[config.mk]
export PLATFORM = ihp-sg13g2
export DESIGN_NAME = sort_stream_5_flat
export DESIGN_NICKNAME = d
export VERILOG_FILES = /design/src/rtl/sort_pkg.sv /design/src/rtl/sort_stream_5_if.sv /design/src/rtl/sort_net_5.sv /design/src/rtl/sort_stream_5.sv /design/src/flat_wrapper.sv
export SDC_FILE = /design/constraint.sdc
export NUM_CORES = 1
export LEC_CHECK = 0
export ABC_AREA = 0
export BUFFER_PORTS_ARGS = -buffer_cell sg13g2_buf_2
export CORE_ASPECT_RATIO = 0.5
export CORE_MARGIN = 18
export CORE_UTILIZATION = 25
export DETAILED_ROUTE_END_ITERATION = 10
export GPL_TIMING_DRIVEN = 0
export SLEW_MARGIN = 15
export SYNTH_ARGS = -nofsm -noshare
export SYNTH_HDL_FRONTEND = slang
export SYNTH_SLANG_ARGS = --single-unit
[constraint.sdc]
create_clock -name clk -period 16.13 [get_ports clk]
set_input_delay 1.613 -clock clk [delete_from_list [all_inputs] [get_ports clk]]
set_output_delay 1.613 -clock clk [all_outputs]
set_load 0.05 [all_outputs]
[src/rtl/sort_pkg.sv]
// sort_pkg: shared types, sizes and FSM encoding for the 5-word streaming sorter.
// Revision: 1.0
`default_nettype none

package sort_pkg;

    localparam int SORT_N = 5;

    typedef logic [31:0] data_t;

    localparam data_t PAD_VALUE = 32'hFFFF_FFFF;

    typedef logic [SORT_N-1:0][31:0] vec_t;
    typedef logic [2:0]              cnt_t;

    typedef enum logic [1:0] {
        S_FILL  = 2'd0,
        S_SORT  = 2'd1,
        S_DRAIN = 2'd2
    } state_t;

endpackage

`default_nettype wire

[src/rtl/sort_stream_5_if.sv]
// sort_stream_5_if: input and output valid/ready streams of the sorter.
// Revision: 1.0
`default_nettype none

interface sort_stream_5_if;
    import sort_pkg::*;

    logic  in_valid;
    logic  in_ready;
    data_t in_data;
    logic  in_last;
    logic  out_valid;
    logic  out_ready;
    data_t out_data;
    logic  out_last;

    modport slave (
        input  in_valid, in_data, in_last, out_ready,
        output in_ready, out_valid, out_data, out_last
    );

    modport master (
        output in_valid, in_data, in_last, out_ready,
        input  in_ready, out_valid, out_data, out_last
    );

endinterface

`default_nettype wire

[src/rtl/sort_net_5.sv]
// sort_net_5: combinational ascending sort of 5 unsigned words.
// Revision: 1.0
`default_nettype none

module sort_net_5
    import sort_pkg::*;
(
    input  wire vec_t i_data,
    output vec_t      o_data
);

    vec_t  w_v;
    data_t w_tmp;

    // Odd-even transposition: adjacent-only swaps on strict '>' keep equal words in order.
    always_comb begin
        w_v   = i_data;
        w_tmp = '0;
        for (int s = 0; s < SORT_N; s++) begin
            for (int i = s % 2; i < SORT_N - 1; i += 2) begin
                if (w_v[i] > w_v[i+1]) begin
                    w_tmp    = w_v[i];
                    w_v[i]   = w_v[i+1];
                    w_v[i+1] = w_tmp;
                end
            end
        end
    end

    assign o_data = w_v;

endmodule

`default_nettype wire

[src/rtl/sort_stream_5.sv]
// sort_stream_5: collects up to 5 words, sorts them, streams them out ascending.
// Option SORT_STREAM_MEDIAN_ONLY_EN: emit only the median word of each group.
// Revision: 1.0
`default_nettype none

module sort_stream_5
    import sort_pkg::*;
(
    input  wire logic      clk,
    input  wire logic      rst_n,
    sort_stream_5_if.slave s_if,
    output logic           busy
);

`ifdef SORT_STREAM_MEDIAN_ONLY_EN
    localparam bit c_median_only = 1'b1;
`else
    localparam bit c_median_only = 1'b0;
`endif

    state_t r_state;
    state_t w_next;
    cnt_t   r_cnt;
    cnt_t   r_idx;
    cnt_t   r_n;
    vec_t   r_slot;
    vec_t   r_sorted;
    vec_t   w_sorted;

    logic   w_in_ready;
    logic   w_out_valid;
    logic   w_in_fire;
    logic   w_out_fire;
    logic   w_group_end;
    logic   w_is_last;

    sort_net_5 u_net (
        .i_data (r_slot),
        .o_data (w_sorted)
    );

    assign w_group_end = (r_cnt == cnt_t'(SORT_N - 1)) || s_if.in_last;
    assign w_is_last   = c_median_only ? 1'b1 : (r_idx == (r_n - 3'd1));
    assign w_in_fire   = w_in_ready && s_if.in_valid;
    assign w_out_fire  = w_out_valid && s_if.out_ready;

    always_ff @(posedge clk or negedge rst_n) begin
        if (!rst_n) begin
            r_state <= S_FILL;
        end else begin
            r_state <= w_next;
        end
    end

    always_comb begin
        w_next      = r_state;
        w_in_ready  = 1'b0;
        w_out_valid = 1'b0;
        case (r_state)
            S_FILL: begin
                w_in_ready = 1'b1;
                if (s_if.in_valid && w_group_end) begin
                    w_next = S_SORT;
                end
            end
            S_SORT: begin
                w_next = S_DRAIN;
            end
            S_DRAIN: begin
                w_out_valid = 1'b1;
                if (s_if.out_ready && w_is_last) begin
                    w_next = S_FILL;
                end
            end
            default: begin
                w_next = S_FILL;
            end
        endcase
    end

    always_ff @(posedge clk or negedge rst_n) begin
        if (!rst_n) begin
            r_cnt <= '0;
            r_idx <= '0;
            r_n   <= '0;
        end else begin
            case (r_state)
                S_FILL: begin
                    if (w_in_fire) begin
                        if (w_group_end) begin
                            r_cnt <= '0;
                            r_n   <= r_cnt + 3'd1;
                        end else begin
                            r_cnt <= r_cnt + 3'd1;
                        end
                    end
                end
                S_SORT: begin
                    r_idx <= c_median_only ? ((r_n - 3'd1) >> 1) : 3'd0;
                end
                S_DRAIN: begin
                    if (w_out_fire) begin
                        r_idx <= w_is_last ? 3'd0 : (r_idx + 3'd1);
                    end
                end
                default: begin
                    r_cnt <= '0;
                    r_idx <= '0;
                end
            endcase
        end
    end

    // Storage carries no reset: a discarded group is simply overwritten by the next one.
    always_ff @(posedge clk) begin
        if (w_in_fire) begin
            r_slot[r_cnt] <= s_if.in_data;
            if (w_group_end) begin
                for (int i = 0; i < SORT_N; i++) begin
                    if (3'(i) > r_cnt) begin
                        r_slot[i] <= PAD_VALUE;
                    end
                end
            end
        end
        if (r_state == S_SORT) begin
            r_sorted <= w_sorted;
        end
    end

    assign s_if.in_ready  = w_in_ready;
    assign s_if.out_valid = w_out_valid;
    assign s_if.out_data  = w_out_valid ? r_sorted[r_idx] : '0;
    assign s_if.out_last  = w_out_valid && w_is_last;
    assign busy           = (r_state != S_FILL) || (r_cnt != 3'd0);

endmodule

`default_nettype wire

[src/flat_wrapper.sv]
// flat-port wrapper written by rule: the top's interface ports become plain ports
module sort_stream_5_flat import sort_pkg::*;
  (clk, rst_n, busy, s_if_in_valid, s_if_in_data, s_if_in_last, s_if_out_ready, s_if_in_ready, s_if_out_valid, s_if_out_data, s_if_out_last);
  sort_stream_5_if s_if_i ();
  input  wire logic clk;
  input  wire logic rst_n;
  output logic busy;
  input wire logic [$bits(s_if_i.in_valid)-1:0] s_if_in_valid;
  input wire logic [$bits(s_if_i.in_data)-1:0] s_if_in_data;
  input wire logic [$bits(s_if_i.in_last)-1:0] s_if_in_last;
  input wire logic [$bits(s_if_i.out_ready)-1:0] s_if_out_ready;
  output wire logic [$bits(s_if_i.in_ready)-1:0] s_if_in_ready;
  output wire logic [$bits(s_if_i.out_valid)-1:0] s_if_out_valid;
  output wire logic [$bits(s_if_i.out_data)-1:0] s_if_out_data;
  output wire logic [$bits(s_if_i.out_last)-1:0] s_if_out_last;
  assign s_if_i.in_valid = s_if_in_valid;
  assign s_if_i.in_data = s_if_in_data;
  assign s_if_i.in_last = s_if_in_last;
  assign s_if_i.out_ready = s_if_out_ready;
  assign s_if_in_ready = s_if_i.in_ready;
  assign s_if_out_valid = s_if_i.out_valid;
  assign s_if_out_data = s_if_i.out_data;
  assign s_if_out_last = s_if_i.out_last;
  sort_stream_5 u_core (.clk(clk), .rst_n(rst_n), .s_if(s_if_i), .busy(busy));
endmodule
==> results.json <==
{
  "crit_top_cell": "buf_1",
  "rsz0062_at_grt": "no",
  "io_pins": 73,
  "synth_top_area_share_pct": 23.8,
  "critical_path_class": "flip-flop to flip-flop",
  "cts_resized": 0,
  "fin_util_pct": 28.2,
  "hp-class": "flip-flop to flip-flop",
  "dr.pass1.iters": 6,
  "drv_slew": 0,
  "die_w_um": 775,
  "hpwl_mm": 214,
  "insertion_delay_ps": 310,
  "yosys_warnings": 1,
  "postSynthCellCount": 5549,
  "n_antenna_cell": 0,
  "hp-start": "u_core.r_sorted[149]",
  "coreArea_sq_mm": 0.271,
  "worst_slack_ps": 2190,
  "grt_overflow": 0,
  "worst_slew_pin_slew_ps": 519,
  "cts.sinks": 331,
  "drt-vias-per-instance": 7.00,
  "layout-drive-gt1-share_pct": 7.05,
  "ys_top_cells_by_area": "dfrbpq_1 (24%), mux2_1 (8.5%), o21ai_1 (7.2%)",
  "initial_core_util_pct": 25.2,
  "num-fill-cells": 18800,
  "clkTransAtPathRegs_ps": 30,
  "status": "completed",
  "mostFrequentLayoutCell": "buf_1",
  "clockRootBuffer": "buf_16",
  "htree_levels": 3,
  "finalNetCount": 6371,
  "setup_violations": 0,
  "rr_startpoint": "u_core.r_slot[102]",
  "wire_per_inst_um": 39.0,
  "crit_start": "u_core.r_slot[102]",
  "cts_tree": "done",
  "slew_headroom_pct": 79.3,
  "skew_ps": 18.8,
  "post-route-period-util_pct": 86.5,
  "setup_tns_ps": 0,
  "avgSynthCellArea_sq_um": 12.3,
  "final_area_sq_mm": 0.0762,
  "clk_path_buf_depth": 3,
  "grt_max_degree": 9,
  "fp.dieArea_sq_mm": 0.314,
  "slowest_stage": "nor4_1",
  "fmax_mhz": 71.7,
  "drv_cap": 0,
  "synth_area_sq_mm": 0.0682,
  "crit_path_start_kind": "flip-flop",
  "seq_area_frac_synth_pct": 23.8,
  "drc_errors": 0,
  "ctsHoldBuffers": 0,
  "drt_iter0_drc": 4784,
  "via_count": 44400,
  "rows": 97,
  "wl_mm": 247,
  "cp_max_fo": 8,
  "grt_pass1_vias": 40900,
  "yosysTopAreaCell": "dfrbpq_1",
  "mostFrequentLayoutCells": "buf_1 (889), nand2_1 (550), o21ai_1 (539)",
  "arrival_ps": 14110,
  "synth_cell_types": 43,
  "pre_cts_slack_ps": 2570,
  "cp.required_ps": 16300,
  "placed_area_sq_mm": 0.0736,
  "endpoint_kind": "flip-flop",
  "grt_first_pass_wirelength_mm": 339,
  "grt.total_usage_pct": 9.71,
  "antenna_found_initial": 2,
  "area_growth_pct": 11.8,
  "finalHoldViolCount": 0,
  "tapCellCount": 0,
  "chipHeight_um": 405,
  "portBuffers": 71,
  "ant_nets": 0,
  "cts_buffers": 51,
  "drv_fanout": 0,
  "ys_ff_latch": 331,
  "cts_setup_buffers": 0,
  "crit_path_max_incr_delay_ps": 390,
  "period_minus_slack_ps": 13940,
  "place.gp.congestion": 0.598
}
==> cell families (layout without fill, tap and decap cells) <==
| family | count (synthesis) | after routing | synth area share [%] |
|---|---|---|---|
| compound gates | 1465 | 1465 | 21.5 |
| mux | 354 | 354 | 10.4 |
| simple gates | 2016 | 2016 | 25.8 |
| flops | 331 | 331 | 23.8 |
| buf+inv | 1207 | 1679 | 14.9 |
| other cells | 1 | 320 | 0.0106 |
| xor+xnor | 175 | 175 | 3.73 |
==> state kept, by name, indices dropped and copies added (netlist names) <==
name / count
u_core.r_slot: 160
u_core.r_sorted: 160
u_core.r_cnt: 3
u_core.r_idx: 3
u_core.r_n: 3
u_core.r_state: 2
==> worst paths after layout <==
kind,to,slack [ps],cells after the start
worst max register to register,u_core.r_sorted[12],2190,70
max in group asynchronous,u_core.r_cnt[0],14300,2
worst min register to register,u_core.r_sorted[149],280,2
worst max-delay path,u_core.r_sorted[12],2190,70
min in group asynchronous,u_core.r_state[1],1490,1
worst min-delay path,u_core.r_sorted[149],280,2
==> per-layer routing <==
| metal | GRT usage (%) | routed length (um) | vias to the layer above |
|---|---|---|---|
| Metal5 | 0.00107 | 637 | - |
| Metal4 | 2.05 | 34800 | 105 |
| Metal3 | 15.8 | 110000 | 2956 |
| Metal2 | 21.7 | 102000 | 20900 |
| Metal1 | - | - | 20400 |
==> final cells by class <==
| class | count | area, sq um | area share [%] |
|---|---|---|---|
| tie | 320 | 2320 | 3.05 |
| clock inverter | 2 | 16.3 | 0.0214 |
| multi-input combinational | 4010 | 41800 | 54.9 |
| inverter | 383 | 2100 | 2.75 |
| clock buffer | 57 | 2590 | 3.39 |
| buffer | 824 | 8050 | 10.6 |
| timing repair buffer | 413 | 3130 | 4.10 |
| sequential | 331 | 16200 | 21.3 |
==> worst max-delay path: cells and delay by family, from the launching register on <==
kind,cells,cell delay (ps)
XOR/XNOR,3,330
buffers and inverters,35,6920
AND/OR/NAND/NOR,19,3650
AO/OA/AOI/OAI,8,1480
multiplexers,5,1250
flip-flops,1,160
==> stage by stage <==
stage	hold WS [ps]	cells
CTS	287	6340
detailed placement	279	6281
floorplan	262	5868
global route	294	6340
global placement	273	5939
finish	281	6340
==> synthesized netlist by cell type (all sizes together) <==
cell type,number
nand2b,142
a21oi,502
nand4,86
nand2,551
nor4,66
and2,77
a21o,84
or4,22
a221oi,107
nor2b,83
inv,383
nand3,213
mux4,32
mux2,322
or2,60
nor2,450
and3,37
and4,27
tiehi,1
or3,36
xor2,58
a22oi,233
xnor2,117
dfrbpq,331
nand3b,23
o21ai,539
nor3,143
buf,824
Power is not shown: default switching activity piles up to over one toggle a cycle in this logic, so the estimate is an artifact.
